This run uses the IHP SG13G2 PDK with a modified .lib file. The gates' delay, capacitance and power values were changed, so the results differ from those of the original IHP SG13G2. The other PDK files (.lef, .gds, wire RC) are unchanged.

===== config.mk =====
export PLATFORM = ihp-sg13g2
export DESIGN_NAME = johnson_seq_ctrl
export DESIGN_NICKNAME = d
export VERILOG_FILES = /design/src/rtl/johnson_seq_ctrl.sv
export SDC_FILE = /design/constraint.sdc
export NUM_CORES = 1
export LEC_CHECK = 0
export ABC_AREA = 1
export BUFFER_PORTS_ARGS = -buffer_cell sg13g2_buf_2
export CAP_MARGIN = 10
export CORE_ASPECT_RATIO = 0.9
export CORE_MARGIN = 22
export CORE_UTILIZATION = 45
export CTS_CLUSTER_DIAMETER = 60
export DETAILED_ROUTE_END_ITERATION = 7
export LIB_FILES = /design/modified/sg13g2_stdcell_typ_1p20V_25C.lib
export PLACE_DENSITY = 0.67
export SETUP_SLACK_MARGIN = 0.3
export SLEW_MARGIN = 5
export SYNTH_ARGS = -nofsm -noshare
export SYNTH_HDL_FRONTEND = slang
export SYNTH_SLANG_ARGS = --single-unit

===== constraint.sdc =====
create_clock -name clk -period 1.1 [get_ports clk]
set_input_delay 0.22 -clock clk [delete_from_list [all_inputs] [get_ports clk]]
set_output_delay 0.22 -clock clk [all_outputs]
set_load 0.01 [all_outputs]

===== src/rtl/johnson_seq_ctrl.sv =====
// Johnson-counter sequencer: runs a latched number of forward or reverse shifts
// with pause/abort control, a one-cycle completion pulse and a wrap-around flag.
module johnson_seq_ctrl #(
  parameter int WIDTH = 8,
  parameter int CNT_W = 8
) (
  input  logic                          clk,
  input  logic                          rst_n,
  input  logic                          start,
  input  logic                          stop,
  input  logic                          hold,
  input  logic                          dir,
  input  logic [CNT_W-1:0]              steps,
  input  logic                          clr,
  output logic [WIDTH-1:0]              jc_q,
  output logic [$clog2(2*WIDTH)-1:0]    phase,
  output logic                          busy,
  output logic                          done,
  output logic                          wrap
);

  localparam int PW = $clog2(2*WIDTH);
  localparam logic [PW-1:0] PHASE_MAX = PW'(2*WIDTH-1);

  typedef enum logic [1:0] {IDLE, RUN, PAUSE, DONE} state_t;

  state_t           state, state_next;
  logic [CNT_W-1:0] remaining, remaining_next;
  logic             dir_lat, dir_next;
  logic [WIDTH-1:0] jc_next, jc_fwd, jc_rev;
  logic [PW-1:0]    phase_next, phase_fwd, phase_rev;
  logic             wrap_next;
  logic             shift_en;

  // Reverse step is the exact inverse of the forward step, so phase tracks jc_q both ways.
  assign jc_fwd    = {jc_q[WIDTH-2:0], ~jc_q[WIDTH-1]};
  assign jc_rev    = {~jc_q[0], jc_q[WIDTH-1:1]};
  assign phase_fwd = (phase == PHASE_MAX) ? '0 : phase + 1'b1;
  assign phase_rev = (phase == '0) ? PHASE_MAX : phase - 1'b1;

  assign busy = (state == RUN) || (state == PAUSE);
  assign done = (state == DONE);

  always_comb begin
    state_next     = state;
    remaining_next = remaining;
    dir_next       = dir_lat;
    jc_next        = jc_q;
    phase_next     = phase;
    shift_en       = 1'b0;
    wrap_next      = 1'b0;

    case (state)
      IDLE: begin
        if (clr) begin
          jc_next    = '0;
          phase_next = '0;
        end
        if (start) begin
          if (steps != '0) begin
            state_next     = RUN;
            remaining_next = steps;
            dir_next       = dir;
          end else begin
            state_next = DONE;
          end
        end
      end
      RUN: begin
        if (stop) begin
          state_next = IDLE;
        end else if (hold) begin
          state_next = PAUSE;
        end else begin
          shift_en = 1'b1;
          if (remaining == CNT_W'(1)) begin
            state_next = DONE;
          end
        end
      end
      PAUSE: begin
        if (stop) begin
          state_next = IDLE;
        end else if (!hold) begin
          state_next = RUN;
        end
      end
      DONE: begin
        state_next = IDLE;
      end
      default: begin
        state_next = IDLE;
      end
    endcase

    if (shift_en) begin
      jc_next        = dir_lat ? jc_fwd : jc_rev;
      phase_next     = dir_lat ? phase_fwd : phase_rev;
      remaining_next = remaining - 1'b1;
      wrap_next      = dir_lat ? (phase == PHASE_MAX) : (phase == '0);
    end
  end

  // Reset input is active-high despite its name.
  always_ff @(posedge clk or posedge rst_n) begin
    if (rst_n) begin
      state     <= IDLE;
      remaining <= '0;
      dir_lat   <= 1'b0;
      jc_q      <= '0;
      phase     <= '0;
      wrap      <= 1'b0;
    end else begin
      state     <= state_next;
      remaining <= remaining_next;
      dir_lat   <= dir_next;
      jc_q      <= jc_next;
      phase     <= phase_next;
      wrap      <= wrap_next;
    end
  end

endmodule


===== ihp-sg13g2_excerpts/config.mk =====
# Some lines of ihp-sg13g2/config.mk
# A value set with ?= is a default, which the design's own settings replace.
export DONT_USE_CELLS += \
sg13g2_lgcp_1 \
sg13g2_sighold \
sg13g2_slgcp_1 \
sg13g2_dfrbp_2
export IO_PLACER_V ?= Metal2
export IO_PLACER_H ?= Metal3
export MIN_ROUTING_LAYER    ?= Metal2
export MAX_ROUTING_LAYER    ?= Metal5

===== ihp-sg13g2_excerpts/tech.lef =====
# Some lines of ihp-sg13g2/lef/sg13g2_tech.lef
LAYER Metal2
  TYPE ROUTING ;
  DIRECTION VERTICAL ;
  PITCH 0.48 ;
  WIDTH 0.20 ;
END Metal2
LAYER Metal3
  TYPE ROUTING ;
  DIRECTION HORIZONTAL ;
  PITCH 0.42 ;
  WIDTH 0.20 ;
END Metal3
LAYER Metal4
  TYPE ROUTING ;
  DIRECTION VERTICAL ;
  PITCH 0.48 ;
  WIDTH 0.20 ;
END Metal4
LAYER Metal5
  TYPE ROUTING ;
  DIRECTION HORIZONTAL ;
  PITCH 0.42 ;
  WIDTH 0.20 ;
END Metal5
# Some lines of ihp-sg13g2/lef/sg13g2_stdcell.lef
SITE CoreSite
  CLASS CORE ;
  SIZE 0.48 BY 3.78 ;
END CoreSite

===== ihp-sg13g2_excerpts/setRC.tcl =====
# Some lines of ihp-sg13g2/setRC.tcl
# Resistance in kohm and capacitance in pF, per um of wire. Final timing uses extracted values instead.
set_layer_rc -layer Metal2 -resistance 2.53519E-03 -capacitance 1.69121E-04
set_layer_rc -layer Metal3 -resistance 1.54329E-03 -capacitance 1.82832E-04
set_layer_rc -layer Metal4 -resistance 6.31424E-04 -capacitance 1.66454E-04
set_layer_rc -layer Metal5 -resistance 6.84051E-04 -capacitance 8.57431E-05
set_wire_rc -signal -resistance 2.07259E-03 -capacitance 1.73072E-04
set_wire_rc -clock -resistance 2.48603E-03 -capacitance 1.44812E-04

===== ihp-sg13g2_excerpts/modified/cells.lib =====
/* modified .lib (not the original values) */
/* An excerpt, not the whole library; the values are the modified ones that the flow read. It holds,
   for a selection of cell families, the type with the most instances after synthesis of run 1. It
   also covers part of the worst setup path after synthesis of run 1. Delay tables are given for
   some arcs of that path, cut to the rows and columns near its slews and loads. The other tables
   are samples, cut to their first index points. Other cells, attributes and tables are omitted. */
/* /design/modified/sg13g2_stdcell_typ_1p20V_25C.lib (modified) */
library (sg13g2_stdcell_typ_1p20V_25C) {
  delay_model : table_lookup;
  capacitive_load_unit (1,pf);
  leakage_power_unit : "1pW";
  time_unit : "1ns";
  voltage_unit : "1V";
  nom_voltage : 1.2;
  power_lut_template (POWER_7x7ds1) {
    variable_1 : input_transition_time;
    variable_2 : total_output_net_capacitance;
  }
  lu_table_template (TIMING_DELAY_7x7ds1) {
    variable_1 : input_net_transition;
    variable_2 : total_output_net_capacitance;
  }
  power_lut_template (passive_POWER_7x1ds1) {
    variable_1 : input_transition_time;
  }
  cell (sg13g2_a21oi_1) {
    area : 9.072;
    cell_leakage_power : 45.7908;
    pin (Y) {
      direction : "output";
      function : "!((A1*A2)+B1)";
      timing () {
        related_pin : "A1";
        timing_sense : negative_unate;
        timing_type : combinational;
        cell_rise (TIMING_DELAY_7x7ds1) {
          index_1 ("0.0186, 0.0966, 0.174");
          index_2 ("0.001, 0.0234");
          values ( \
            "0.045972, 0.175129", \
            "0.0711948, 0.206939", \
            "0.0850019, 0.233683" \
          );
        }
      }
    }
    pin (A1) {
      direction : "input";
      capacitance : 0.00274267;
    }
    pin (A2) {
      direction : "input";
      capacitance : 0.00277504;
    }
    pin (B1) {
      direction : "input";
      capacitance : 0.00261924;
    }
  }
  cell (sg13g2_and2_1) {
    area : 9.072;
    cell_leakage_power : 72.9333;
    pin (X) {
      direction : "output";
      function : "(A*B)";
      timing () {
        related_pin : "A";
        timing_sense : positive_unate;
        timing_type : combinational;
        cell_rise (TIMING_DELAY_7x7ds1) {
          index_1 ("0.0186, 0.0966, 0.174");
          index_2 ("0.001, 0.0234");
          values ( \
            "0.0543639, 0.110767", \
            "0.0807595, 0.137961", \
            "0.098081, 0.15596" \
          );
        }
      }
    }
    pin (A) {
      direction : "input";
      capacitance : 0.00348331;
    }
    pin (B) {
      direction : "input";
      capacitance : 0.00347448;
    }
  }
  cell (sg13g2_buf_16) {
    area : 45.36;
    cell_leakage_power : 969.773;
    pin (X) {
      direction : "output";
      function : "A";
      timing () {
        related_pin : "A";
        timing_sense : positive_unate;
        timing_type : combinational;
        cell_fall (TIMING_DELAY_7x7ds1) {
          index_1 ("0.0186, 0.0966, 0.174");
          index_2 ("0.001, 0.3744");
          values ( \
            "0.0650166, 0.133447", \
            "0.103162, 0.172925", \
            "0.128488, 0.200355" \
          );
        }
      }
    }
    pin (A) {
      direction : "input";
      capacitance : 0.0189254;
    }
  }
  cell (sg13g2_dfrbpq_1) {
    area : 48.9888;
    cell_leakage_power : 408.413;
    pin (Q) {
      direction : "output";
      function : "IQ";
      timing () {
        related_pin : "CLK";
        timing_sense : non_unate;
        timing_type : rising_edge;
        cell_rise (TIMING_DELAY_7x7ds1) {
          index_1 ("0.0186, 0.0966");
          index_2 ("0.001, 0.0234, 0.039");
          values ( \
            "0.137555, 0.194969, 0.233087", \
            "0.170617, 0.228538, 0.266758" \
          );
        }
      }
    }
    pin (CLK) {
      direction : "input";
      capacitance : 0.00252041;
      internal_power () {
        rise_power (passive_POWER_7x1ds1) {
          index_1 ("0.0186, 0.0966, 0.174");
          values ( \
            "0.00751182, 0.00724914, 0.00726709" \
          );
        }
      }
    }
    pin (D) {
      direction : "input";
      capacitance : 0.00129185;
    }
    pin (RESET_B) {
      direction : "input";
      capacitance : 0.00462886;
    }
    ff (IQ,IQN) {
      clear : "RESET_B'";
      clocked_on : "CLK";
      next_state : "D";
    }
  }
  cell (sg13g2_inv_1) {
    area : 5.4432;
    cell_leakage_power : 36.5419;
    pin (Y) {
      direction : "output";
      function : "!(A)";
    }
    pin (A) {
      direction : "input";
      capacitance : 0.00289612;
    }
  }
  cell (sg13g2_inv_4) {
    area : 10.8864;
    pin (Y) {
      direction : "output";
      function : "!(A)";
      timing () {
        related_pin : "A";
        timing_sense : negative_unate;
        timing_type : combinational;
        cell_rise (TIMING_DELAY_7x7ds1) {
          index_1 ("0.0186, 0.0966, 0.174");
          index_2 ("0.001, 0.0936");
          values ( \
            "0.0147048, 0.0742804", \
            "0.0273381, 0.111605", \
            "0.0334144, 0.141099" \
          );
        }
      }
    }
    pin (A) {
      direction : "input";
      capacitance : 0.0113333;
    }
  }
  cell (sg13g2_nand2_1) {
    area : 7.2576;
    cell_leakage_power : 48.7474;
    pin (Y) {
      direction : "output";
      function : "!(A*B)";
      timing () {
        related_pin : "A";
        timing_sense : negative_unate;
        timing_type : combinational;
        cell_rise (TIMING_DELAY_7x7ds1) {
          index_1 ("0.0186, 0.0966");
          index_2 ("0.001, 0.0234");
          values ( \
            "0.0209006, 0.0799115", \
            "0.0402092, 0.119152" \
          );
        }
        cell_fall (TIMING_DELAY_7x7ds1) {
          index_1 ("0.0186, 0.0966, 0.174");
          index_2 ("0.001, 0.0234");
          values ( \
            "0.0277374, 0.114211", \
            "0.0486967, 0.152351", \
            "0.0605109, 0.185102" \
          );
        }
      }
      internal_power () {
        related_pin : "B";
        rise_power (POWER_7x7ds1) {
          index_1 ("0.0186, 0.0966, 0.174");
          index_2 ("0.001, 0.0234");
          values ( \
            "0.00117007, 0.00125857", \
            "0.00107857, 0.00117692", \
            "0.00114835, 0.00113993" \
          );
        }
      }
    }
    pin (A) {
      direction : "input";
      capacitance : 0.00401144;
    }
    pin (B) {
      direction : "input";
      capacitance : 0.00413959;
    }
  }
  cell (sg13g2_nand4_1) {
    area : 10.8864;
    pin (Y) {
      direction : "output";
      function : "!(A*B*C*D)";
      timing () {
        related_pin : "C";
        timing_sense : negative_unate;
        timing_type : combinational;
        cell_fall (TIMING_DELAY_7x7ds1) {
          index_1 ("0.0186, 0.0966");
          index_2 ("0.001, 0.0234");
          values ( \
            "0.0728545, 0.236545", \
            "0.0964528, 0.264134" \
          );
        }
      }
    }
    pin (A) {
      direction : "input";
      capacitance : 0.00399073;
    }
    pin (B) {
      direction : "input";
      capacitance : 0.00418437;
    }
    pin (C) {
      direction : "input";
      capacitance : 0.00421041;
    }
    pin (D) {
      direction : "input";
      capacitance : 0.00416908;
    }
  }
  cell (sg13g2_nor2_1) {
    area : 7.2576;
    cell_leakage_power : 49.7541;
    pin (Y) {
      direction : "output";
      function : "!(A+B)";
      timing () {
        related_pin : "A";
        timing_sense : negative_unate;
        timing_type : combinational;
        cell_rise (TIMING_DELAY_7x7ds1) {
          index_1 ("0.0186, 0.0966, 0.174");
          index_2 ("0.001, 0.0234");
          values ( \
            "0.0553712, 0.22825", \
            "0.086606, 0.269333", \
            "0.103578, 0.305179" \
          );
        }
      }
    }
    pin (A) {
      direction : "input";
      capacitance : 0.00337515;
    }
    pin (B) {
      direction : "input";
      capacitance : 0.00324016;
    }
  }
  cell (sg13g2_o21ai_1) {
    area : 9.072;
    cell_leakage_power : 79.7832;
    pin (Y) {
      direction : "output";
      function : "!((A1+A2)*B1)";
      timing () {
        related_pin : "A2";
        timing_sense : negative_unate;
        timing_type : combinational;
        cell_rise (TIMING_DELAY_7x7ds1) {
          index_1 ("0.0186, 0.0966, 0.174");
          index_2 ("0.001, 0.0234, 0.039");
          values ( \
            "0.0736896, 0.272619, 0.407907", \
            "0.110751, 0.31751, 0.453242", \
            "0.136763, 0.361362, 0.497646" \
          );
        }
      }
      internal_power () {
        related_pin : "B1";
        rise_power (POWER_7x7ds1) {
          index_1 ("0.0186, 0.0966");
          index_2 ("0.001, 0.0234, 0.039");
          values ( \
            "0.00107021, 0.00139475, 0.00138993", \
            "0.000973288, 0.00124559, 0.00127022" \
          );
        }
      }
    }
    pin (A1) {
      direction : "input";
      capacitance : 0.00448416;
    }
    pin (A2) {
      direction : "input";
      capacitance : 0.004443;
    }
    pin (B1) {
      direction : "input";
      capacitance : 0.00426881;
    }
  }
  cell (sg13g2_or2_1) {
    area : 9.072;
    cell_leakage_power : 41.3622;
    pin (X) {
      direction : "output";
      function : "(A+B)";
      timing () {
        related_pin : "A";
        timing_sense : positive_unate;
        timing_type : combinational;
        cell_rise (TIMING_DELAY_7x7ds1) {
          index_1 ("0.0186, 0.0966");
          index_2 ("0.001, 0.0234");
          values ( \
            "0.0518574, 0.112554", \
            "0.086048, 0.147226" \
          );
        }
      }
    }
    pin (A) {
      direction : "input";
      capacitance : 0.00227125;
    }
    pin (B) {
      direction : "input";
      capacitance : 0.00211335;
    }
  }
  cell (sg13g2_xor2_1) {
    area : 14.5152;
    cell_leakage_power : 94.2567;
    pin (X) {
      direction : "output";
      function : "(A^B)";
      timing () {
        related_pin : "A";
        timing_sense : non_unate;
        timing_type : combinational;
        cell_rise (TIMING_DELAY_7x7ds1) {
          index_1 ("0.0186, 0.0966, 0.174");
          index_2 ("0.001, 0.0234, 0.039");
          values ( \
            "0.0563772, 0.18304, 0.269792", \
            "0.083846, 0.214816, 0.30185", \
            "0.100656, 0.241565, 0.329327" \
          );
        }
      }
    }
    pin (A) {
      direction : "input";
      capacitance : 0.00769866;
    }
    pin (B) {
      direction : "input";
      capacitance : 0.00688172;
    }
  }
}

The following results are with the modified .lib, not the original.
======== Yosys cells after proc, flatten, opt, wreduce, memory -nomap -nowiden ========
Cells that the tools add are included.
word-level totals
  bits in registers ....................... 24
  bits of input ports ..................... 15
  logic and storage cells ................. 58
operators by class
  add/subtract/negate cells ............... 3
  equality and inequality tests ........... 8
  multiplexer cells ....................... 27
  bitwise logic cells ..................... 2
  reduce and logical (&&, ||, !) cells .... 12
operator list
  kind                 count
  $mux 8               8
  $mux 4               6
  $mux 2               7
  $reduce_and 3->1     3
  $eq 8x1->1 const B   1
  $pmux 2 s4           1
  $reduce_bool 2->1    4
  $reduce_bool 8->1    1
  $sub 8x1->8 const B  1
  $mux 1               5
  $add 4x1->4 const B  1
  $eq 2x2->1 const B   2
  $eq 4x4->1 const B   1
  $logic_not 4->1      1
  $ne 4x3->1 const B   1
  $sub 4x1->4 const B  1
  $ne 3x3->1 const B   1
  $eq 2x1->1 const B   1
  $logic_not 2->1      1
  $ne 2x2->1 const B   1
  $not 1->1            2
  $reduce_and 2->1     1
  $logic_or 1x1->1     1

======== Logic depth before layout (Yosys ltp) ========
Gate-level depths: netlist of run 1.
  depth in word-level cells ............... 5
  gate-level depth with buffers ........... 8
  depth with buffers taken out ............ 8

======== Worst setup path before layout of run 1 ========
Ideal clock, no wire load.
  path type ............................... input to register
  from .................................... in stop
  to ...................................... reg remaining[0]
  setup time .............................. 0.102 ns
  arrival time ............................ 0.896 ns
  data required time ...................... 0.998 ns
  setup slack ............................. 0.102 ns
  stages on the path ...................... 7
  path buffers ............................ 2
  cells stage by stage .................... inv_4 nand4_1 buf_4 buf_16 o21ai_1 nand2_1 nand2_1
between the ends
  longest elaborated chain between the ends .. 4
  elaborated cells on any way between the ends .. 7
  classes of those cells .................. mux: 3; reduce/logical: 4
RTL lines
  what                                line  source
  from (decl)                         10    input logic stop,
  $mux 1 (*)                          70    if (stop) begin
  $mux 1 (*)                          53    case (state)
  $reduce_bool 2->1 (no source line)  -
  $reduce_and 3->1 (no source line)   -
  to (signal assigned)                115   remaining <= remaining_next;
  to (decl)                           28    logic [CNT_W-1:0] remaining, remaining_next;
Mark *: on every way between the ends. The rest lies on a longest branch, timed or not.
A chain may end at the register's enable or synchronous reset.

======== Worst setup path in the final report of run 1 ========
  from .................................... reg state[1]
  to ...................................... reg jc_q[3]
between the ends
  longest elaborated chain between the ends .. 4
  elaborated cells on any way between the ends .. 7
  classes of those cells .................. eq/ne: 1; mux: 2; reduce/logical: 4
RTL lines
  what                                line  source
  from (decl)                         27    state_t state, state_next;
  from (signal assigned)              114   state <= state_next;
  $eq 2x1->1                          53
  $mux 1                              53
  $reduce_bool 2->1 (no source line)  -
  $reduce_and 2->1 (no source line)   -
  to (signal assigned)                117   jc_q <= jc_next;
  to (decl)                           15    output logic [WIDTH-1:0] jc_q,
Parallel ways exist; a longest one is shown, timed or not.

======== Cells and area after synthesis of run 1, for the excerpt's cell types ========
cells by type
  library cell      count  total area (um^2)
  nand2_1           55     399.2
  inv_1             26     141.5
  dfrbpq_1          24     1175.7
  o21ai_1           18     163.3
  nor2_1            17     123.4
  a21oi_1           14     127.0
  nand4_1           3      32.7
  and2_1            3      27.2
  xor2_1            2      29.0
  inv_4             2      21.8
  buf_16            1      45.4
  or2_1             1      9.1
  other types (15)  39     399.1
  total             205    2694.3

======== Cell delays on the worst setup path before layout of run 1 ========
Ideal clock, no wire load.
launch
  path type ............................... input to register
  input arrival ........................... 0.2200 ns
arc by arc
  library cell  arc      transitions   input slew (ns)  fanout  load (pF)  cell delay (ns)  output arrival (ns)
  inv_4         A to Y   fall to rise  0.0000           3       0.0130     0.0187           0.2387
  nand4_1       C to Y   rise to fall  0.0156           3       0.0172     0.1900           0.4287
  buf_4         A to X   fall to fall  0.2025           10      0.0565     0.1770           0.6057
  buf_16        A to X   fall to fall  0.0638           10      0.0393     0.0942           0.6999
  o21ai_1       A2 to Y  fall to rise  0.0255           1       0.0041     0.1043           0.8042
  nand2_1       A to Y   rise to fall  0.1011           1       0.0040     0.0632           0.8674
  nand2_1       A to Y   fall to rise  0.0459           1       0.0013     0.0285           0.8959
at the end point
  arrival time ............................ 0.8959 ns
  data required time ...................... 0.9979 ns
  setup slack ............................. 0.1019 ns

The following results are with the modified .lib, not the original.
==> results.tsv, run 1 <==
stage	metric	value	unit
floorplan	die_h	117.4	um
critical_path	slowest_delay	200	ps
global_routing	grt_pass1_wl	8445	um
worst_hold_path	holdCritStartpoint	dir	
placed_design	gp_congestion	0.5101	
final_layout	multi_input_comb_area	0.001288	mm2
final_layout	drive_above_1_share	31.77	%
timing	slew_headroom	91.19	%
clock_tree	htreeDepth	2	
route	final_antenna_net_count	0	
logic_synthesis	yosysWarningCount	1	
placed_design	hpwl	3782	um
timing	rsz0062_at_grt	true	
worst_hold_path	hold_end	dir_lat	
floorplan	taps	0	
timing	finalCritPeriodShare	86.80	%
timing	worst_slack	145.2	ps
final_layout	fillCellCount	343	
timing	worst_slew_pin_slew	220.9	ps
timing	fin_setup_tns	0	ps
critical_path	r2r-end	jc_q[3]	
global_routing	antenna_found_initial	0	
logic_synthesis	synth_fp_nets	220	
placed_design	place_area	0.003048	mm2
timing	finalMaxSlewViolations	0	
critical_path	crit_arrival	1020	ps
final_layout	seq_area	0.001192	mm2
critical_path	cp_max_fo	6	
clock_tree	cts_tree	done	
critical_path	crit_type	register to register	
pwr	p_leak	105.9	nW
placed_design	io_buffers	29	
timing	timing.final.hold_violations	0	
timing	setup_viol	0	
route	vias_per_cell	5.141	
route	wl_metal4	78	um
logic_synthesis	synthTopCellsByArea	dfrbpq_1, nand2_1, o21ai_1	
flow_run	drv_cap	0	
route	drt_iter0_drc	68	
pwr	p_per_area	990.8	mW/mm2
run_status	status	complete, no violations	
floorplan	num_io_pins	30	
route	via_count	1424	
logic_synthesis	seq_area_frac_synth	43.64	%
route	wl_per_cell	19.10	um
clock_tree	insertion_delay	200	ps
critical_path	ff2ff_path_depth	7	
final_layout	syn_to_final_growth	28.62	%
critical_path	slowest_stage	dfrbpq_2	
critical_path	critPathLaunch	state[1]	
floorplan	fp.dieW	125.6	um
timing	drv_fanout	0	
floorplan	start_util	46.25	%
logic_synthesis	synth-seq-cells	24	
clock_tree	numCtsBuffers	5	
logic_synthesis	syn_inst	205	
logic_synthesis	yosysTopAreaCellShare	43.64	%
final_layout	nets	291	
critical_path	required	1170	ps
pwr	power.total	3.434	mW
logic_synthesis	synth.avg_cell_area	13.14	um2
logic_synthesis	yosysUniqueCellTypes	27	
floorplan	die_area	0.01474	mm2
clock_tree	path_clk_slew	50	ps
critical_path	r2r_slack	150	ps
floorplan	num_rows	19	
clock_tree	cts_sinks	24	
final_layout	antenna_cells	0	
route	dr_wl_metal3	2056	um
global_routing	first_global_vias	1483	
worst_hold_path	min_path_cells	3	
global_routing	grt_usage	5.021	%
global_routing	overflow	0	
critical_path	reg2reg_from	state[1]	
timing	max_freq	1.047	GHz
route	metal2Wirelength	3156	um
logic_synthesis	netlist_area	0.002694	mm2
floorplan	coreArea	0.005826	mm2
route	routed_wirelength	5291	um
timing	period_needed	954.8	ps
pwr	peakVddDrop	9.902	mV
worst_hold_path	hold_path.class	input pin to register	
global_routing	grt_start_max_net_pins	9	
final_layout	design_area	0.003466	mm2
timing	worst_clock_skew	5.333	ps
logic_synthesis	yosysTopAreaCell	dfrbpq_1	
clock_tree	ctsRootBufferMaster	buf_4	
critical_path	critPathLaunchType	register	
placed_design	place_ws	38.80	ps
clock_tree	cts_buffer_depth	2	
route	dr.pass1.iters	4	
route	drc	0	
critical_path	crit_chain	inv_4, nand4_1, buf_4, buf_8, nand2_2, buf_1, o21ai_1	
critical_path	cp-end-kind	register	
[cells in the mapped netlist]
cell type	instances
inv_4	2
nor2_1	17
buf_1	1
a21oi_2	1
dfrbpq_1	24
inv_1	26
nand3_1	17
a22oi_1	1
inv_2	2
nand2b_1	6
nand2_1	55
nor2b_2	1
xnor2_1	1
and3_1	1
a21oi_1	14
xor2_1	2
buf_16	1
buf_8	1
o21ai_1	18
nand4_1	3
and2_1	3
nor2_2	1
nand2_2	3
buf_2	1
buf_4	1
a21o_1	1
or2_1	1
[how the worst max path moves through the flow]
| stage | cells after the start | slack [ps] | endpoint |
|---|---|---|---|
| final | 7 | 150 | jc_q[3] |
| after global routing | 7 | 110 | jc_q[3] |
| after CTS | 3 | 210 | busy |
| after detailed placement | 8 | 40 | jc_q[3] |
| after global placement | 8 | 30 | jc_q[5] |
| after floorplan | 7 | 120 | remaining[0] |
[through the flow]
stage	instances	util, %	hold slack [ps]
after floorplan	205	-	246.8
after global placement	245	52.32	267.7
after detailed placement	245	52.32	262.7
after CTS	274	57.96	196.2
after global routing	277	59.48	207.6
final	277	59.48	210.7
[registers in the layout, summed over array words and instances (netlist names)]
register and count:
dir_lat 1, wrap 1, state 2, phase 4, jc_q 8, remaining 8
[power breakdown]
part / internal (mW) / total [mW] / switching [mW]
clock: 0.182 / 0.370 / 0.187
sequential: 1.18 / 1.42 / 0.241
combinational: 0.626 / 1.64 / 1.02
total: 1.99 / 3.43 / 1.45
[cell families (layout without fill, tap and decap cells)]
group / count (synthesis) / after routing / synth area share (%)
XOR/XNOR: 3 / 3 / 1.616
AND/OR/NAND/NOR: 108 / 108 / 32.26
buffers and inverters: 35 / 107 / 10.30
flip-flops: 24 / 24 / 43.64
AO/OA/AOI/OAI: 35 / 35 / 12.19
[area by class of cell]
class	instances	area share [%]
sequential	24	34.40
timing repair buffer	69	19.42
multi-input combinational	146	37.17
inverter	30	6.283
clock buffer	8	2.723
[worst max-delay path, delay by kind of cell (launching register included)]
family	cells	cell delay, ps
AND/OR/NAND/NOR	2	120
buffers and inverters	4	360
AO/OA/AOI/OAI	1	150
flip-flops	1	200
[cell usage in the layout, fill, tap and decap left out]
cell type | Yosys | final
nand2_1 | 55 | 49
buf_2 | 1 | 37
buf_1 | 1 | 28
inv_1 | 26 | 18
o21ai_1 | 18 | 18
nand3_1 | 17 | 17
dfrbpq_1 | 24 | 15
nor2_1 | 17 | 13
a21oi_1 | 14 | 12
nand2_2 | 3 | 9
dfrbpq_2 | 0 | 9
inv_4 | 2 | 6
nand2b_1 | 6 | 6
buf_4 | 1 | 6
buf_8 | 1 | 6
inv_2 | 2 | 5
nor2_2 | 1 | 5
and2_1 | 3 | 3
nand4_1 | 3 | 3
a21oi_2 | 1 | 3
xor2_1 | 2 | 2
nor2b_2 | 1 | 1
inv_8 | 0 | 1
or2_1 | 1 | 1
a21o_1 | 1 | 1
a22oi_1 | 1 | 1
and3_1 | 1 | 1
xnor2_1 | 1 | 1
[routing by layer]
metal   up-vias  part of all wire [%]  global-route usage, %
Metal4        0                   1.5                      0
Metal1      817                     -                      -
Metal5        -                     0                      0
Metal2      596                    60                  13.50
Metal3       11                    39                  7.333
[repair_timing]
item,CTS,global route
hold buffers,0,0
resized for setup,21,18
pin swaps,14,19
setup buffers,21,3
endpoints found under the setup margin,26,27
Note: power is estimated with default switching activity, not from simulation.
==> run 2, diff against run 1 <==
Settings changed: CELL_PAD_IN_SITES_DETAIL_PLACEMENT set to 1, CELL_PAD_IN_SITES_GLOBAL_PLACEMENT set to 1, CORE_UTILIZATION 45 to 42, PLACE_DENSITY 0.67 to unset, PLACE_DENSITY_LB_ADDON set to 0.1, SKIP_LAST_GASP set to 1.
The following results are with the modified .lib, not the original.
==> results.tsv, run 2 (synthesis gave the netlist of run 1 again) <==
stage	metric	value	unit
run_status	status	complete, no violations	
pwr	p_per_area	1001	mW/mm2
global_routing	first_global_vias	1672	
timing	rsz0062_at_grt	true	
global_routing	antenna_found_initial	0	
placed_design	placed_cells	250	
clock_tree	path_clk_slew	50	ps
critical_path	critPathLaunchType	register	
placed_design	io_buffers	29	
critical_path	required	1200	ps
final_layout	layout_common_cells	nand2_1, buf_2, buf_1, inv_1	
timing	period_needed	1004	ps
critical_path	critPathBufInv	9	
route	drc	0	
floorplan	start_util	44.66	%
route	wl_per_cell	23.88	um
route	dr.pass1.iters	4	
floorplan	coreArea	0.006033	mm2
critical_path	cp_top_family	buffers and inverters	
critical_path	crit_arrival	1100	ps
pwr	peakVddDrop	4.898	mV
pwr	p_leak	87.55	nW
placed_design	hpwl	4964	um
clock_tree	cts_tree	done	
timing	finalMaxSlewViolations	0	
final_layout	layout.cells.non_filler	291	
clock_tree	ctsRootBufferMaster	buf_4	
timing	drv_fanout	0	
route	drt_iter0_drc	96	
global_routing	grt_pass1_wl	10250	um
floorplan	die_h	120.0	um
final_layout	drive_above_1_share	31.96	%
timing	setup_viol	0	
global_routing	grt_usage	6.017	%
clock_tree	htreeDepth	2	
floorplan	num_io_pins	30	
timing	fin_setup_tns	0	ps
critical_path	crit_type	register to register	
timing	finalCritPeriodShare	91.28	%
floorplan	fp.dieW	128.4	um
final_layout	nets	305	
timing	worst_slew_pin_slew	226.4	ps
clock_tree	numCtsBuffers	5	
worst_hold_path	hold_path.class	input pin to register	
critical_path	crit_chain	buf_1, buf_1, buf_1, buf_1, buf_1, buf_1, buf_1, buf_1, buf_1, nand2_1, nand2_1	
flow_run	drv_cap	0	
route	vias_per_cell	5.584	
final_layout	layout_commonest_cell	nand2_1	
timing	slew_headroom	90.97	%
route	via_count	1625	
pwr	power.total	3.646	mW
floorplan	num_rows	19	
critical_path	cp_common_cell	buf_1	
critical_path	cp-end-kind	register	
clock_tree	cts_sinks	24	
placed_design	gp_congestion	0.4934	
final_layout	top_regs	jc_q: 8 flops, remaining: 8 flops, phase: 4 flops	
route	dr_wl_metal3	2758	um
global_routing	grt_start_max_net_pins	9	
final_layout	syn_to_final_growth	35.15	%
timing	max_freq	0.9960	GHz
timing	timing.final.hold_violations	0	
final_layout	antenna_cells	0	
critical_path	slowest_delay	170	ps
route	routed_wirelength	6950	um
route	wl_metal4	110	um
clock_tree	cts_buffer_depth	2	
floorplan	taps	0	
timing	worst_clock_skew	6.159	ps
route	metal2Wirelength	4081	um
critical_path	cp_max_fo	2	
floorplan	die_area	0.01541	mm2
critical_path	slowest_stage	dfrbpq_1	
route	final_antenna_net_count	0	
global_routing	overflow	0	
clock_tree	insertion_delay	200	ps
run 2: cell count changes in the layout (fill, tap and decap cells not counted), sizes merged:
cell | before | now
buf | 77 | 91
run 2: layout make-up:
cell class / instances / area (um2)
clock buffers: 8 / 94.35
fillers: 456 / 2391
inverters: 30 / 212.3
multi-input cells: 146 / 1286
flip-flops and latches: 24 / 1187
repair buffers: 83 / 861.8
run 2: through the flow:
stage,util [%],setup WS (ps),hold WS (ps),instance area [um2]
detailed placement,51.43,-2.849,267.7,3103
global route,60.36,11.62,187.5,3642
global placement,51.43,36.11,258.9,3103
finish,60.36,95.96,202.4,3642
floorplan,-,119.1,246.8,2740
CTS,57.83,95.68,196.8,3489
run 2: final timing paths:
| check | from | to | slack (ps) | cells past startpoint |
|---|---|---|---|---|
| setup / recovery | remaining[2] | remaining[2] | 100 | 11 |
| hold / removal | dir | dir_lat | 200 | 3 |
| setup reg to reg | remaining[2] | remaining[2] | 100 | 11 |
| hold reg to reg | remaining[1] | remaining[1] | 300 | 2 |
| max in group asynchronous | rst_n | jc_q[2] | 510 | 3 |
| min in group asynchronous | rst_n | remaining[1] | 300 | 2 |
run 2: repair_timing:
| item | in CTS | in global routing |
|---|---|---|
| hold buffers | 0 | 0 |
| pin swaps | 7 | 12 |
| cloned | 0 | 0 |
| endpoints found under the setup margin | 26 | 28 |
| setup buffers | 19 | 14 |
| gates resized for setup | 26 | 17 |
run 2: report_power, final:
part / total (mW) / switching (mW) / internal [mW]
Sequential: 1.41 / 0.235 / 1.17
Combinational: 1.86 / 1.15 / 0.715
Clock: 0.377 / 0.195 / 0.182
Total: 3.65 / 1.58 / 2.07
run 2: routing by layer:
layer	share of wire, %	track usage (%)
Metal2	59	16.12
Metal3	40	8.849
Metal4	1.6	0
Metal5	0	0
run 2: worst register-to-register path, stage by stage (launching register included):
cell and delay (ps):
dfrbpq_1 170, buf_1 70, buf_1 60, buf_1 60, buf_1 70, buf_1 70, buf_1 70, buf_1 80
buf_1 70, buf_1 80, nand2_1 60, nand2_1 40
==> run 3, diff against run 2 <==
Settings changed: CORE_MARGIN 22 to unset, CTS_BUF_LIST set to sg13g2_buf_16.
The following results are with the modified .lib, not the original.
==> results.tsv, run 3 (synthesis gave the netlist of run 1 again) <==
stage	metric	value	unit
clock_tree	cts_sinks	24	
timing	finalCritPeriodShare	90.04	%
clock_tree	path_clk_slew	20	ps
final_layout	syn_to_final_growth	45.52	%
clock_tree	htreeDepth	2	
timing	slew_headroom	92.21	%
final_layout	nets	300	
floorplan	coreArea	0.006033	mm2
placed_design	hpwl	4474	um
route	drt_iter0_drc	86	
floorplan	num_rows	19	
worst_hold_path	hold_path.class	input pin to register	
route	wl_per_cell	25.39	um
clock_tree	cts_buffer_depth	2	
timing	timing.final.hold_violations	0	
critical_path	crit_type	register to register	
pwr	power.total	4.397	mW
pwr	peakVddDrop	15.19	mV
timing	fin_setup_tns	0	ps
timing	worst_clock_skew	2.181	ps
route	dr.pass1.iters	4	
final_layout	top_regs	jc_q: 8 flops, remaining: 8 flops, phase: 4 flops	
critical_path	crit_arrival	1030	ps
floorplan	start_util	44.66	%
critical_path	cp-end-kind	register	
final_layout	layout_common_cells	nand2_1, buf_2, buf_1, inv_1, o21ai_1	
placed_design	placed_cells	244	
timing	max_freq	1.010	GHz
timing	rsz0062_at_grt	true	
global_routing	overflow	0	
global_routing	antenna_found_initial	0	
critical_path	cp_top_family	simple AND/OR/NAND/NOR gates	
timing	drv_fanout	0	
route	via_count	1622	
pwr	p_leak	86.76	nW
clock_tree	ctsRootBufferMaster	buf_16	
timing	period_needed	990.5	ps
pwr	p_per_area	1121	mW/mm2
floorplan	die_area	0.01325	mm2
route	routed_wirelength	7261	um
floorplan	num_io_pins	30	
timing	setup_viol	0	
route	vias_per_cell	5.671	
final_layout	layout_commonest_cell	nand2_1	
final_layout	drive_above_1_share	36.01	%
critical_path	critPathBufInv	3	
clock_tree	holdBufCountCts	0	
final_layout	antenna_cells	0	
route	drc	0	
timing	worst_slew_pin_slew	195.3	ps
critical_path	required	1140	ps
global_routing	grt_start_max_net_pins	9	
flow_run	drv_cap	0	
final_layout	layout.cells.non_filler	286	
global_routing	grt_pass1_wl	10810	um
timing	finalMaxSlewViolations	0	
floorplan	die_h	111.0	um
placed_design	io_buffers	29	
clock_tree	cts_tree	done	
run_status	status	complete, no violations	
clock_tree	numCtsBuffers	5	
final_layout	fin_util	64.99	%
critical_path	slowest_stage	dfrbpq_2	
critical_path	crit_chain	inv_4, nand4_1, buf_8, buf_16, o21ai_1, nand2_1, nand2_1	
global_routing	first_global_vias	1661	
placed_design	gp_congestion	0.4742	
critical_path	slowest_delay	170	ps
critical_path	critPathLaunchType	register	
route	final_antenna_net_count	0	
floorplan	taps	0	
critical_path	cp_max_fo	8	
clock_tree	insertion_delay	150	ps
floorplan	fp.dieW	119.4	um
global_routing	grt_usage	7.362	%
critical_path	cp_common_cell	nand2_1	
## run 3: cell types whose count changed in the layout (fill, tap and decap cells not counted), sizes merged
| cell | before | now |
|---|---|---|
| inv | 30 | 33 |
| buf | 91 | 83 |
## run 3: path summary, 6_finish.rpt
check	from	to	slack, ps	depth (start not counted)
max in group asynchronous	rst_n	jc_q[3]	490	3
max	state[1]	remaining[2]	110	7
max reg2reg	state[1]	remaining[2]	110	7
min	dir	dir_lat	250	3
min reg2reg	phase[0]	phase[0]	280	1
min in group asynchronous	rst_n	phase[3]	340	2
## run 3: power by group
part | switching [mW] | internal (mW)
registers | 0.258 | 1.18
logic | 1.25 | 0.809
clock network | 0.282 | 0.614
total | 1.79 | 2.61
## run 3: layer usage
metal	routed length [um]	share of wire [%]	global-route usage (%)
Metal3	2878	40	10.14
Metal5	0	0	0
Metal4	243	3.3	0.2487
Metal2	4139	57	20.32
## run 3: area by class of cell
class | count | area [um2]
clock buffer | 5 | 226.8
clock inverter | 3 | 16.33
fill | 408 | 2112
inverter | 30 | 243.1
multi-input combinational | 146 | 1328
sequential | 24 | 1190
timing repair buffer | 78 | 916.3
## run 3: worst register-to-register path: cells and delay by family, from the launching register on
family / cells / stage delay [ps]
simple gates: 3 / 280
buf+inv: 3 / 270
flops: 1 / 170
compound gates: 1 / 160
## run 3: timing repair
| item | 4_1_cts | 5_1_grt |
|---|---|---|
| setup buffers | 24 | 10 |
| endpoints found under the setup margin | 25 | 26 |
| resized for setup | 41 | 20 |
| pin swaps | 11 | 22 |
## run 3: through the flow
| stage | setup slack [ps] | cell area (um2) | hold slack [ps] |
|---|---|---|---|
| finish | 109.5 | 3921 | 251.5 |
| global route | 25.19 | 3921 | 248.5 |
| CTS | 169.6 | 3718 | 241.9 |
| detailed placement | -21.38 | 3083 | 263.9 |
| global placement | 10.41 | 3083 | 258.3 |
| floorplan | 119.1 | 2740 | 246.8 |
